<file path="src/rtl/capture_dump_sender.sv">
// capture_dump_sender: command decoder that arms a sampling run and streams capture memory to a UART transmitter.
module capture_dump_sender #(
    parameter int          ADDR_W     = 16,
    parameter int          DATA_W     = 8,
    parameter int          AUTO_DUMP  = 1,
    parameter logic [7:0]  CMD_SAMPLE = 8'h53,
    parameter logic [7:0]  CMD_DUMP   = 8'h44,
    parameter logic [7:0]  CMD_ABORT  = 8'h58
) (
    input  logic              iClk,
    input  logic              iRst_n,
    input  logic [7:0]        iRx_data,
    input  logic              iRx_done,
    output logic [7:0]        oTx_data,
    output logic              oTx_start,
    input  logic              iTx_busy,
    output logic              oSample_start,
    input  logic              iSampling_finished,
    output logic [ADDR_W-1:0] oAddress,
    input  logic [DATA_W-1:0] iData,
    output logic              oBusy
);
    localparam int NB = DATA_W / 8;
    localparam int IW = NB > 1 ? $clog2(NB) : 1;

    typedef enum logic [3:0] {IDLE, ARM, WAIT_SAMPLE, READ, LOAD, SEND, GAP, WAIT_TX, NEXT} state_t;

    state_t            state_q, state_d;
    logic [ADDR_W-1:0] addr_q, addr_d;
    logic [DATA_W-1:0] shreg_q, shreg_d;
    logic [IW-1:0]     idx_q, idx_d;
    logic [7:0]        tx_data_q, tx_data_d;
    logic              tx_start_q, tx_start_d;
    logic              sample_start_q, sample_start_d;
    logic              busy_q, busy_d;
    logic              abort_q, abort_d;
    logic              rx_abort;

    assign rx_abort = iRx_done && iRx_data == CMD_ABORT;

    always_comb begin
        state_d   = state_q;
        addr_d    = addr_q;
        shreg_d   = shreg_q;
        idx_d     = idx_q;
        tx_data_d = tx_data_q;
        abort_d   = abort_q || (rx_abort && state_q inside {READ, LOAD, SEND, GAP, WAIT_TX, NEXT});
        case (state_q)
            IDLE: begin
                if (iRx_done && iRx_data == CMD_SAMPLE) state_d = ARM;
                else if (iRx_done && iRx_data == CMD_DUMP) state_d = READ;
            end
            ARM: state_d = WAIT_SAMPLE;
            WAIT_SAMPLE: begin
                if (rx_abort) state_d = IDLE;
                else if (iSampling_finished) state_d = AUTO_DUMP != 0 ? READ : IDLE;
            end
            READ: state_d = LOAD;
            LOAD: begin
                shreg_d   = iData;
                idx_d     = '0;
                tx_data_d = iData[DATA_W-1 -: 8];
                state_d   = SEND;
            end
            SEND: state_d = GAP;
            GAP:  state_d = WAIT_TX;
            WAIT_TX: begin
                if (!iTx_busy) begin
                    if (abort_q || rx_abort) state_d = IDLE;
                    else if (int'(idx_q) < NB - 1) begin
                        idx_d     = idx_q + 1'b1;
                        shreg_d   = shreg_q << 8;
                        tx_data_d = shreg_d[DATA_W-1 -: 8];
                        state_d   = SEND;
                    end else state_d = NEXT;
                end
            end
            NEXT: begin
                state_d = &addr_q ? IDLE : READ;
                addr_d  = addr_q + 1'b1;
            end
            default: state_d = IDLE;
        endcase
        // every way back to IDLE parks the address at 0 and drops any pending abort
        if (state_d == IDLE) begin
            addr_d  = '0;
            abort_d = 1'b0;
        end
        tx_start_d     = state_d == SEND;
        sample_start_d = state_d == ARM;
        busy_d         = state_d != IDLE;
    end

    always_ff @(posedge iClk or negedge iRst_n) begin
        if (!iRst_n) begin
            state_q        <= IDLE;
            addr_q         <= '0;
            shreg_q        <= '0;
            idx_q          <= '0;
            tx_data_q      <= '0;
            tx_start_q     <= 1'b0;
            sample_start_q <= 1'b0;
            busy_q         <= 1'b0;
            abort_q        <= 1'b0;
        end else begin
            state_q        <= state_d;
            addr_q         <= addr_d;
            shreg_q        <= shreg_d;
            idx_q          <= idx_d;
            tx_data_q      <= tx_data_d;
            tx_start_q     <= tx_start_d;
            sample_start_q <= sample_start_d;
            busy_q         <= busy_d;
            abort_q        <= abort_d;
        end
    end

    assign oTx_data      = tx_data_q;
    assign oTx_start     = tx_start_q;
    assign oSample_start = sample_start_q;
    assign oAddress      = addr_q;
    assign oBusy         = busy_q;
endmodule

</file>
<file path="config.mk">
export PLATFORM = ihp-sg13g2
export DESIGN_NAME = capture_dump_sender
export DESIGN_NICKNAME = d
export VERILOG_FILES = /design/src/rtl/capture_dump_sender.sv
export SDC_FILE = /design/constraint.sdc
export NUM_CORES = 1
export LEC_CHECK = 0
export ABC_AREA = 1
export BUFFER_PORTS_ARGS = -buffer_cell sg13g2_buf_2
export CAP_MARGIN = 10
export CORE_MARGIN = 20
export CORE_UTILIZATION = 35
export DETAILED_ROUTE_END_ITERATION = 10
export PLACE_DENSITY = 0.53
export SETUP_SLACK_MARGIN = 0.05
export SLEW_MARGIN = 0
export SYNTH_ARGS = -nofsm -noshare
export SYNTH_HDL_FRONTEND = slang
export SYNTH_SLANG_ARGS = --single-unit
</file>
<file path="constraint.sdc">
create_clock -name iClk -period 1.82 [get_ports iClk]
set_input_delay 0.091 -clock iClk [delete_from_list [all_inputs] [get_ports iClk]]
set_output_delay 0.091 -clock iClk [all_outputs]
set_load 0.005 [all_outputs]
</file>
### After elaboration in Yosys (flattened, before gate mapping)

Cells that the tools add are included.

* word-level logic and storage cells: 44
* flip-flop bits (word level): 32
* input bits: 21

* reductions and logical operators: 12
* equal/unequal tests: 13
* mux-type cells: 11
* add/subtract/negate cells: 1

Operators by type and width (count)
* one-hot mux 4 bit (9 select lines): 1
* two-way mux 16 bit: 2
* == test 8 x 7 -> 1 bit (second input constant): 3
* two-way mux 4 bit: 6
* == test 4 x 3 -> 1 bit (second input constant): 5
* adder 16 x 1 -> 16 bit (second input constant): 1
* AND reduction 16 bit: 1
* == test 4 x 1 -> 1 bit (second input constant): 2
* == test 4 x 2 -> 1 bit (second input constant): 2
* logical NOT 4 bit: 2
* nonzero test 6 bit: 1
* == test 4 bit (second input constant): 1
* logical AND 1 bit: 4
* nonzero test 4 bit: 1
* logical OR 1 bit: 2
* two-way mux 2 bit: 1
* nonzero test 2 bit: 1
* two-way mux 1 bit: 1

### Logic depth before layout (Yosys ltp)

Gate-level depths: netlist of the first run.

* word-level depth: 8
* mapped depth: 11
* mapped depth without buffers: 10

### Worst setup path before layout of the first run

No wires, ideal clock.

* kind: register -> register
* start point: register state_q[3]
* end point: register addr_q[14] (netlist: oAddress[14])
* clock period less this slack: 1.102 ns
* buffers on the path: 0
* setup time: 0.118 ns
* stages on the path, launching flop included: 10
* path slack: 0.718 ns
* arrival time: 0.984 ns
* cells stage by stage: dfrbpq_1 > inv_4 > nor2_2 > nand2_2 > nor2b_2 > nand4_1 > nor3_2 > nand3_1 > nand2_1 > nor2b_1

* cells in the longest elaborated chain, start to end: 5

Ends and longest elaborated chain
* from (decl): line 28 `state_t state_q, state_d;`
* from (signal assigned): line 106 `state_q <= state_d;`
* two-way mux 4 bit (on tied branches): line 56, 51
* two-way mux 4 bit (on tied branches): line 55, 50
* one-hot mux 4 bit (9 select lines): line 48 `case (state_q)`
* logical NOT 4 bit: line 85 `if (state_d == IDLE) begin`
* two-way mux 16 bit / nonzero test 2 bit (equally long branches)
* to (signal assigned): line 107 `addr_q <= addr_d;`
* to (decl): line 29 `logic [ADDR_W-1:0] addr_q, addr_d;`

Parallel ways exist; a longest one is shown, timed or not.
A chain may end at the register's enable or synchronous reset.

### Worst setup path after layout of the first run

* start point: register addr_q[13] (netlist: oAddress[13])
* end point: register addr_q[9] (netlist: oAddress[9])

* cells in the longest elaborated chain, start to end: 5

Ends and longest elaborated chain
* AND reduction 16 bit (*): line 79 `state_d = &addr_q ? IDLE : READ;`
* two-way mux 2 bit (*): line 79
* one-hot mux 4 bit (9 select lines) (*): line 48
* named net state_d[0]: line 28
* logical NOT 4 bit (*): line 85
* two-way mux 16 bit / nonzero test 2 bit (equally long branches)

Mark *: on every way through the listed nets, which the timed path passes. The rest lies on a longest branch.

==> results.py, run 1 <==
metrics = {
    "hold_path": {
        "hold_depth": 2,
        "min_to": "oTx_data[3]",
        "min_from": "iData[3]",
        "hold_class": "primary input to flip-flop",
    },
    "sta": {
        "setup_tns_ns": 0,
        "finalHoldViolCount": 0,
        "slew_viol_final": 0,
        "post-route-min-period_ns": 1.33,
        "rsz0062_at_grt": "no",
        "setup_viol_count_final": 0,
        "worst_pin_slew_ns": 0.251,
        "clock.fmax_ghz": 0.750,
        "drv_fanout": 0,
        "relSlewSlack": 0.900,
        "fin_skew_ns": 0.00412,
        "timing.final.crit_share": 0.733,
    },
    "clock_network": {
        "cts_buffer_depth": 2,
        "postCtsHoldBufs": 0,
        "cts_tree": "built",
        "postCtsSetupBuffers": 0,
        "cts_buffers": 9,
        "clock_sinks": 32,
        "root_buffer": "buf_4",
        "clkLatencyLatePin_ns": 0.22,
        "ctsResizeCount": 0,
        "ctsHtreeMaxLevel": 3,
        "clkTransAtPathRegs_ns": 0.04,
    },
    "yosys": {
        "syn_inst": 179,
        "syn_avg_cell_area_um2": 16.5,
        "ys_ff_latch": 32,
        "synth.distinct_cells": 23,
        "syn-cell-area_mm2": 0.00295,
        "ys_seq_area_frac": 0.532,
        "syn-num-nets": 200,
        "yosysWarnings": 1,
    },
    "routing": {
        "highest_layer": "Metal5",
        "vias": 1251,
        "wl_um": 5330,
        "drt_pass1_iterations": 5,
        "vias_per_cell": 5.21,
        "wl_metal3_um": 2580,
        "wirelength_metal2_um": 2710,
        "wl_per_cell_um": 22.2,
        "dr_wl_metal4_um": 39,
        "drt_iter0_markers": 37,
        "ant_nets": 0,
        "drc": 0,
    },
    "power_and_ir_drop": {
        "p_leak_nw": 285,
        "irDropWorstVdd_mv": 3.80,
        "power.density_mw_per_mm2": 719,
    },
    "place": {
        "numPortBuffers": 47,
        "place_inst": 231,
        "hpwlAfterDp_um": 4360,
        "dpl_cell_area_mm2": 0.00339,
        "globalplace.congestion": 0.517,
    },
    "global_routing": {
        "grt_pass1_wl_um": 8540,
        "antenna_found_initial": 0,
        "grt_usage": 0.0457,
        "grt_overflow_total": 0,
        "grt_max_degree": 9,
        "grt_pass1_vias": 1369,
    },
    "final_layout": {
        "drive_above_1_share": 0.342,
        "nets": 263,
        "area_delta_synth_final_pct": 19.6,
        "n_antenna_cell": 0,
        "fin_area_mm2": 0.00353,
        "instances_no_fill": 240,
    },
    "floorplanning": {
        "start_util": 0.372,
        "io_pins": 48,
        "row_count": 23,
        "tap_cells": 0,
        "dieArea_mm2": 0.0174,
        "die_h_um": 132,
        "die_w_um": 132,
        "core_mm2": 0.00793,
    },
    "worst_setup_path": {
        "worstPathRequired_ns": 1.92,
        "arrival_ns": 1.43,
        "path_max_fanout": 8,
        "worst-setup-path-type": "flip-flop to flip-flop",
        "rrSetupSlack_ns": 0.49,
        "regToRegEndpoint": "oAddress[9]",
        "start_kind": "flip-flop",
        "reg2reg_depth": 10,
        "crit_path_end_kind": "flip-flop",
        "r2r-start": "oAddress[13]",
    },
    "flow_run": {
        "drv_cap": 0,
    },
    "run_status": {
        "outcome": "finished, final reports clean",
    },
}
[cell usage after synthesis]
master	count	share of area
inv_1	20	0.037
nand2b_1	2	0.0062
xor2_1	3	0.015
nor2_2	15	0.055
and3_1	1	0.0043
o21ai_1	2	0.0062
nor2b_2	4	0.017
xnor2_1	5	0.025
mux2_1	8	0.049
dfrbpq_1	32	0.53
nor3_2	2	0.011
inv_4	1	0.0037
nand3_1	12	0.037
nor2b_1	10	0.031
buf_8	1	0.0080
buf_1	1	0.0025
or2_1	1	0.0031
nor2_1	19	0.047
nor3_1	1	0.0031
nand2_2	4	0.015
nand4_1	2	0.0074
nand2_1	26	0.064
a21oi_1	7	0.022
[registers in the layout, summed over array words and instances, names as in the netlist]
signal / flops
oAddress: 16
oTx_data: 8
state_q: 4
abort_q: 1
oBusy: 1
oSample_start: 1
oTx_start: 1
[critical path, cell delays in order, from the launching register on]
cell and delay [ns]:
dfrbpq_1 0.23, nand2_1 0.07, nor2_1 0.09, nand2_1 0.06, nor2_1 0.07, nor2_1 0.05, nor2b_2 0.09, nand3_1 0.14
nor2_2 0.11, buf_1 0.24, nor2b_1 0.07
[cells by family (layout without fill, tap and decap cells)]
| family | after synthesis | count (layout) | synth area share |
|---|---|---|---|
| and+or+nand+nor | 99 | 99 | 0.301 |
| AOI/OAI and AO/OA | 9 | 9 | 0.0277 |
| buffers and inverters | 23 | 84 | 0.0511 |
| muxes | 8 | 8 | 0.0492 |
| DFF | 32 | 32 | 0.532 |
| xor gates and xnor gates | 8 | 8 | 0.0394 |
[metal layers]
metal,vias up,track usage
Metal4,2,0
Metal1,711,-
Metal3,7,0.0798
Metal2,531,0.106
Metal5,-,0
[cell type report]
type	count	area, µm²
Inverter	21	120
Sequential cell	32	1570
Timing Repair Buffer	54	477
Fill cell	513	4400
Multi-Input combinational cell	124	1230
Clock buffer	9	131
[power by group]
part | internal, mW | switching, mW | total (mW)
Clock | 0.180 | 0.157 | 0.337
Combinational | 0.376 | 0.357 | 0.733
Sequential | 1.34 | 0.126 | 1.46
Total | 1.90 | 0.639 | 2.53
[how the worst max path moves through the flow]
stage                   endpoint  depth (start not counted)          from
finish               oAddress[9]                         10  oAddress[13]
global route        oAddress[14]                         10    state_q[3]
CTS                  oAddress[9]                         10  oAddress[13]
detailed placement   oAddress[9]                         10   oAddress[3]
global placement     oAddress[5]                         10  oAddress[12]
floorplan           oAddress[14]                          9    state_q[3]
[placed cells by master (no fill, tap or decap), types with 3 or more instances in the layout]
cell type,instances
xnor2_1,5
xor2_1,3
buf_1,7
buf_4,9
dfrbpq_1,32
nand2_2,4
a21oi_1,7
nand3_1,12
nand2_1,26
nor2b_2,4
nor2_1,19
buf_2,47
nor2_2,15
inv_1,20
nor2b_1,10
mux2_1,8
[per-stage QoR]
step | hold slack (ns) | setup WS (ns) | power (mW) | util
CTS | 0.0589 | 0.471 | 2.57 | 0.445
detailed placement | 0.286 | 0.502 | 2.23 | 0.428
global placement | 0.283 | 0.521 | 2.24 | 0.428
floorplan | 0.188 | 0.718 | 1.94 | -
global route | 0.0518 | 0.366 | 2.70 | 0.445
finish | 0.0677 | 0.486 | 2.53 | 0.445
No activity file was read; power rests on OpenSTA's default activity.
==> inputs of run 2 (changes only) <==
- clock period: 1.82 -> 1.33 ns (I/O delays scaled with it)
==> run 2 against run 1 <==
  * Clock-buffer cell count is the same
  * Routed wire length grew 2.4%
  * Highest routed layer is now Metal4
  * Sequential power grew 36%
  * Worst hold slack lost 0.034 ns
  * Combinational power grew 47%
  * Worst setup slack lost 0.32 ns
==> results.py, run 2 (synthesis gave the netlist of run 1 again) <==
metrics = {
    "floorplanning": {
        "row_count": 23,
        "die_h_um": 132,
        "dieArea_mm2": 0.0174,
        "start_util": 0.372,
        "tap_cells": 0,
        "io_pins": 48,
        "core_mm2": 0.00793,
        "die_w_um": 132,
    },
    "worst_setup_path": {
        "arrival_ns": 1.27,
        "reg2reg_depth": 10,
        "regToRegEndpoint": "oAddress[9]",
        "worstPathRequired_ns": 1.44,
        "start_kind": "flip-flop",
        "rrSetupSlack_ns": 0.17,
        "crit_path_end_kind": "flip-flop",
        "path_max_fanout": 6,
        "worst-setup-path-type": "flip-flop to flip-flop",
        "r2r-start": "oAddress[7]",
    },
    "global_routing": {
        "grt_pass1_vias": 1376,
        "grt_pass1_wl_um": 8520,
        "grt_overflow_total": 0,
        "antenna_found_initial": 0,
        "grt_max_degree": 9,
        "grt_usage": 0.0456,
    },
    "sta": {
        "rsz0062_at_grt": "yes",
        "layout_setup_ws_ns": 0.166,
        "relSlewSlack": 0.913,
        "fin_skew_ns": 0.00446,
        "setup_viol_count_final": 0,
        "slew_viol_final": 0,
        "worst_pin_slew_ns": 0.217,
        "finalHoldViolCount": 0,
        "post-route-min-period_ns": 1.16,
        "setup_tns_ns": 0,
        "hold_ws_ns": 0.0334,
        "clock.fmax_ghz": 0.859,
        "drv_fanout": 0,
        "timing.final.crit_share": 0.875,
    },
    "power_and_ir_drop": {
        "pwr-share-comb": 0.307,
        "switchingPower_mw": 0.892,
        "clkPwrFrac": 0.132,
        "p_leak_nw": 283,
        "switching_share": 0.253,
        "irDropWorstVdd_mv": 7.02,
        "p_total_mw": 3.53,
        "p_int_mw": 2.64,
        "power.density_mw_per_mm2": 977,
        "seqPwrFrac": 0.561,
    },
    "clock_network": {
        "root_buffer": "buf_4",
        "cts_buffers": 9,
        "clkTransAtPathRegs_ns": 0.04,
        "clkLatencyLatePin_ns": 0.22,
        "clock_sinks": 32,
        "cts_buffer_depth": 2,
        "postCtsHoldBufs": 0,
        "ctsHtreeMaxLevel": 3,
        "cts_tree": "built",
    },
    "final_layout": {
        "area_delta_synth_final_pct": 22.6,
        "largest_reg_flops": 16,
        "n_antenna_cell": 0,
        "drive_above_1_share": 0.352,
        "nets": 273,
        "final_common_cell": "buf_2",
        "final_cell_mix": "buf_2 (51), dfrbpq_1 (31), nand2_1 (26)",
        "fillCellCount": 500,
        "fin_area_mm2": 0.00361,
        "multiInputGateArea_mm2": 0.00123,
        "ff_latch_area_mm2": 0.00157,
    },
    "place": {
        "globalplace.congestion": 0.514,
        "place_ws_ns": 0.0951,
        "hpwlAfterDp_um": 4450,
        "numPortBuffers": 47,
        "dpl_cell_area_mm2": 0.00346,
    },
    "routing": {
        "wl_um": 5460,
        "drc": 0,
        "ant_nets": 0,
        "drt_iter0_markers": 36,
        "vias": 1281,
        "drt_pass1_iterations": 4,
        "vias_per_cell": 5.12,
        "wl_per_cell_um": 21.8,
    },
    "run_status": {
        "outcome": "finished, final reports clean",
    },
    "hold_path": {
        "min_to": "oTx_data[6]",
        "min_from": "iData[6]",
        "hold_class": "primary input to flip-flop",
        "hold_depth": 2,
    },
    "flow_run": {
        "drv_cap": 0,
    },
}
## run 2: cell types whose count changed in the layout (fill, tap and decap cells not counted)
cell      before  now
dfrbpq_2       0    1
buf_2         47   51
dfrbpq_1      32   31
buf_4          9   10
buf_1          7   12
## run 2: power groups by stage
stage	Sequential [mW]	Combinational (mW)	Clock, mW
after floorplan	2.01	0.649	0
after detailed placement	2.00	1.09	0
final	1.98	1.08	0.465
after CTS	1.98	1.10	0.480
after global routing	2.01	1.21	0.513
after global placement	1.99	1.11	0
## run 2: final cells by class
class / instances / share of cell area
clock buffer: 9 / 0.0361
inverter: 21 / 0.0331
sequential: 32 / 0.434
timing repair buffer: 64 / 0.156
multi-input combinational: 124 / 0.340
## run 2: routing by layer
| metal | track usage | part of all wire | wire length (µm) | up-vias |
|---|---|---|---|---|
| Metal1 | - | - | - | 731 |
| Metal2 | 0.107 | 0.53 | 2900 | 546 |
| Metal3 | 0.0784 | 0.46 | 2530 | 4 |
| Metal4 | 0 | 0.0044 | 24 | 0 |
| Metal5 | 0 | 0 | 0 | - |
## run 2: stage by stage
stage / utilization / cells
2_1_floorplan: - / 179
3_3_place_gp: 0.436 / 239
3_5_place_dp: 0.436 / 239
4_1_cts: 0.453 / 248
5_1_grt: 0.456 / 250
6_report: 0.456 / 250
## run 2: repair_timing
action / 4_1_cts / 5_1_grt
setup endpoints to repair: 0 / 17
resized for setup: 0 / 3
hold endpoints to repair: 0 / 0
setup buffers: 0 / 2
## run 2: worst max path at each step
| stage | startpoint | endpoint | slack, ns | cells past startpoint |
|---|---|---|---|---|
| finish | oAddress[7] | oAddress[9] | 0.17 | 10 |
| global route | oAddress[7] | oAddress[9] | 0.04 | 10 |
| CTS | oAddress[2] | oAddress[9] | 0.08 | 10 |
| floorplan | state_q[3] | oAddress[14] | 0.23 | 9 |
| detailed placement | oAddress[2] | oAddress[9] | 0.1 | 10 |
| global placement | oAddress[2] | oAddress[9] | 0.09 | 10 |
## run 2: worst max-delay path: stages, from the launching register on
cell and delay (ns):
dfrbpq_1 0.22, nand2_2 0.07, nor2_2 0.09, nand2_1 0.06
nor2_1 0.06, nor2_1 0.05, nor2b_2 0.09, nand3_1 0.13
nor2_2 0.09, buf_2 0.14, nor2b_1 0.05
==> inputs of run 3 (changes only) <==
- CORE_MARGIN: 20 -> 17
- clock period: 1.33 -> 1.1 ns (I/O delays scaled with it)
==> run 3 against run 2 <==
  * Global-route usage is 0.82 points higher
  * Via count rose by 11%
  * Maximum frequency grew 7.0%
  * First-iteration DRC count is 19% higher
  * Worst setup slack worse by 0.15 ns
  * Total power is 35% higher
  * Critical endpoint is now oAddress[4]
  * Largest power group unchanged
==> results.py, run 3 (synthesis gave the netlist of run 1 again) <==
metrics = {
    "routing": {
        "drc": 0,
        "wl_um": 5890,
        "wl_per_cell_um": 19.8,
        "dr_wl_metal4_um": 16,
        "vias": 1426,
        "drt_pass1_iterations": 4,
        "ant_nets": 0,
        "wirelength_metal2_um": 3320,
        "vias_per_cell": 4.79,
        "wl_metal3_um": 2550,
        "drt_iter0_markers": 43,
    },
    "floorplanning": {
        "dieArea_mm2": 0.0158,
        "die_h_um": 126,
        "io_pins": 48,
        "die_w_um": 126,
        "row_count": 23,
        "core_mm2": 0.00793,
        "tap_cells": 0,
        "start_util": 0.372,
    },
    "run_status": {
        "outcome": "finished, final reports clean",
    },
    "worst_setup_path": {
        "worstPathRequired_ns": 1.21,
        "worst-setup-path-type": "flip-flop to flip-flop",
        "critical_path.top_delay_family": "simple AND/OR/NAND/NOR gates",
        "critical_path.slowest_cell": "dfrbpq_2",
        "crit_chain": "nand2_2 -> nor2_2 -> nand2_2 -> nor2_2 -> nor2_2 -> nor2b_2 -> nand3_1 -> nor2_2 -> buf_8 -> nor2b_1",
        "crit_buf_inv": 1,
        "start_kind": "flip-flop",
        "rrSetupSlack_ns": 0.01,
        "critPathMostFrequentCell": "nor2_2",
        "crit_path_end_kind": "flip-flop",
        "arrival_ns": 1.20,
        "path_max_fanout": 7,
        "cp_slowest_stage_delay_ns": 0.19,
    },
    "flow_run": {
        "drv_cap": 0,
    },
    "place": {
        "globalplace.congestion": 0.472,
        "numPortBuffers": 47,
        "dpl_cell_area_mm2": 0.00373,
        "place_ws_ns": -0.0382,
        "place_inst": 271,
        "hpwlAfterDp_um": 4410,
    },
    "sta": {
        "relSlewSlack": 0.908,
        "timing.final.crit_share": 0.989,
        "slew_viol_final": 0,
        "post-route-min-period_ns": 1.09,
        "finalHoldViolCount": 0,
        "rsz0062_at_grt": "yes",
        "clock.fmax_ghz": 0.919,
        "setup_tns_ns": 0,
        "drv_fanout": 0,
        "worst_pin_slew_ns": 0.230,
        "layout_setup_ws_ns": 0.0120,
        "hold_ws_ns": 0.0241,
        "fin_skew_ns": 0.00563,
        "setup_viol_count_final": 0,
    },
    "final_layout": {
        "drive_above_1_share": 0.426,
        "final_cell_mix": "buf_1 (58), buf_2 (50), nor2_2 (23)",
        "final_common_cell": "buf_1",
        "n_antenna_cell": 0,
        "largest_reg_flops": 16,
        "post-route-util": 0.520,
        "fin_area_mm2": 0.00412,
        "area_delta_synth_final_pct": 39.8,
        "instances_no_fill": 298,
        "nets": 315,
    },
    "global_routing": {
        "antenna_found_initial": 0,
        "grt_pass1_vias": 1517,
        "grt_max_degree": 9,
        "grt_pass1_wl_um": 9150,
        "grt_usage": 0.0538,
        "grt_overflow_total": 0,
    },
    "clock_network": {
        "clock_sinks": 32,
        "ctsHtreeMaxLevel": 3,
        "cts_tree": "built",
        "root_buffer": "buf_4",
        "cts_buffers": 9,
        "clkLatencyLatePin_ns": 0.22,
        "clkTransAtPathRegs_ns": 0.04,
        "cts_buffer_depth": 2,
    },
    "hold_path": {
        "hold_class": "primary input to flip-flop",
    },
    "power_and_ir_drop": {
        "irDropWorstVdd_mv": 5.56,
        "power.density_mw_per_mm2": 1160,
        "p_total_mw": 4.78,
        "p_leak_nw": 257,
    },
}
## run 3: cell types whose count changed in the layout (fill, tap and decap cells not counted), moves of 3 or more
cell      delta
dfrbpq_2    +12
nor2_1       -8
nand2_1     -11
nor2b_2      +3
nor2_2       +8
nand2_2     +11
buf_1       +46
nor2b_1      -3
dfrbpq_1    -12
## run 3: repair_timing
action,CTS,global route
hold buffers,0,1
gates cloned,0,0
endpoints found under the setup margin,23,26
resized for setup,21,15
pin swaps,11,13
endpoints found under the hold margin,0,1
setup buffers,6,5
## run 3: layer usage
metal | global-route usage | up-vias | share of wire
Metal2 | 0.132 | 590 | 0.56
Metal4 | 0 | 0 | 0.0027
Metal1 | - | 828 | -
Metal5 | 0 | - | 0
Metal3 | 0.0884 | 8 | 0.43
## run 3: final timing paths
check	endpoint	from	depth (start not counted)
worst min register to register	abort_q	abort_q	2
worst max register to register	oAddress[4]	oAddress[7]	10
min in group asynchronous	oAddress[1]	iRst_n	1
worst max-delay path	oAddress[4]	oAddress[7]	10
max in group asynchronous	oTx_data[2]	iRst_n	2
worst min-delay path	oTx_data[6]	iData[6]	2
## run 3: power by group
part	switching, mW	internal, mW
logic	0.809	0.920
registers	0.150	2.25
clock network	0.294	0.360
total	1.25	3.53
## run 3: final cells by class
cell class | count | area [µm²]
fillers | 482 | 3810
multi-input cells | 124 | 1320
flip-flops and latches | 32 | 1590
inverters | 21 | 123
clock buffers | 15 | 174
repair buffers | 106 | 909
## run 3: worst register-to-register path, stage by stage (launching register included)
cell and delay (ns):
dfrbpq_2 0.19, nand2_2 0.06, nor2_2 0.08, nand2_2 0.06
nor2_2 0.06, nor2_2 0.04, nor2b_2 0.07, nand3_1 0.13
nor2_2 0.13, buf_8 0.12, nor2b_1 0.03
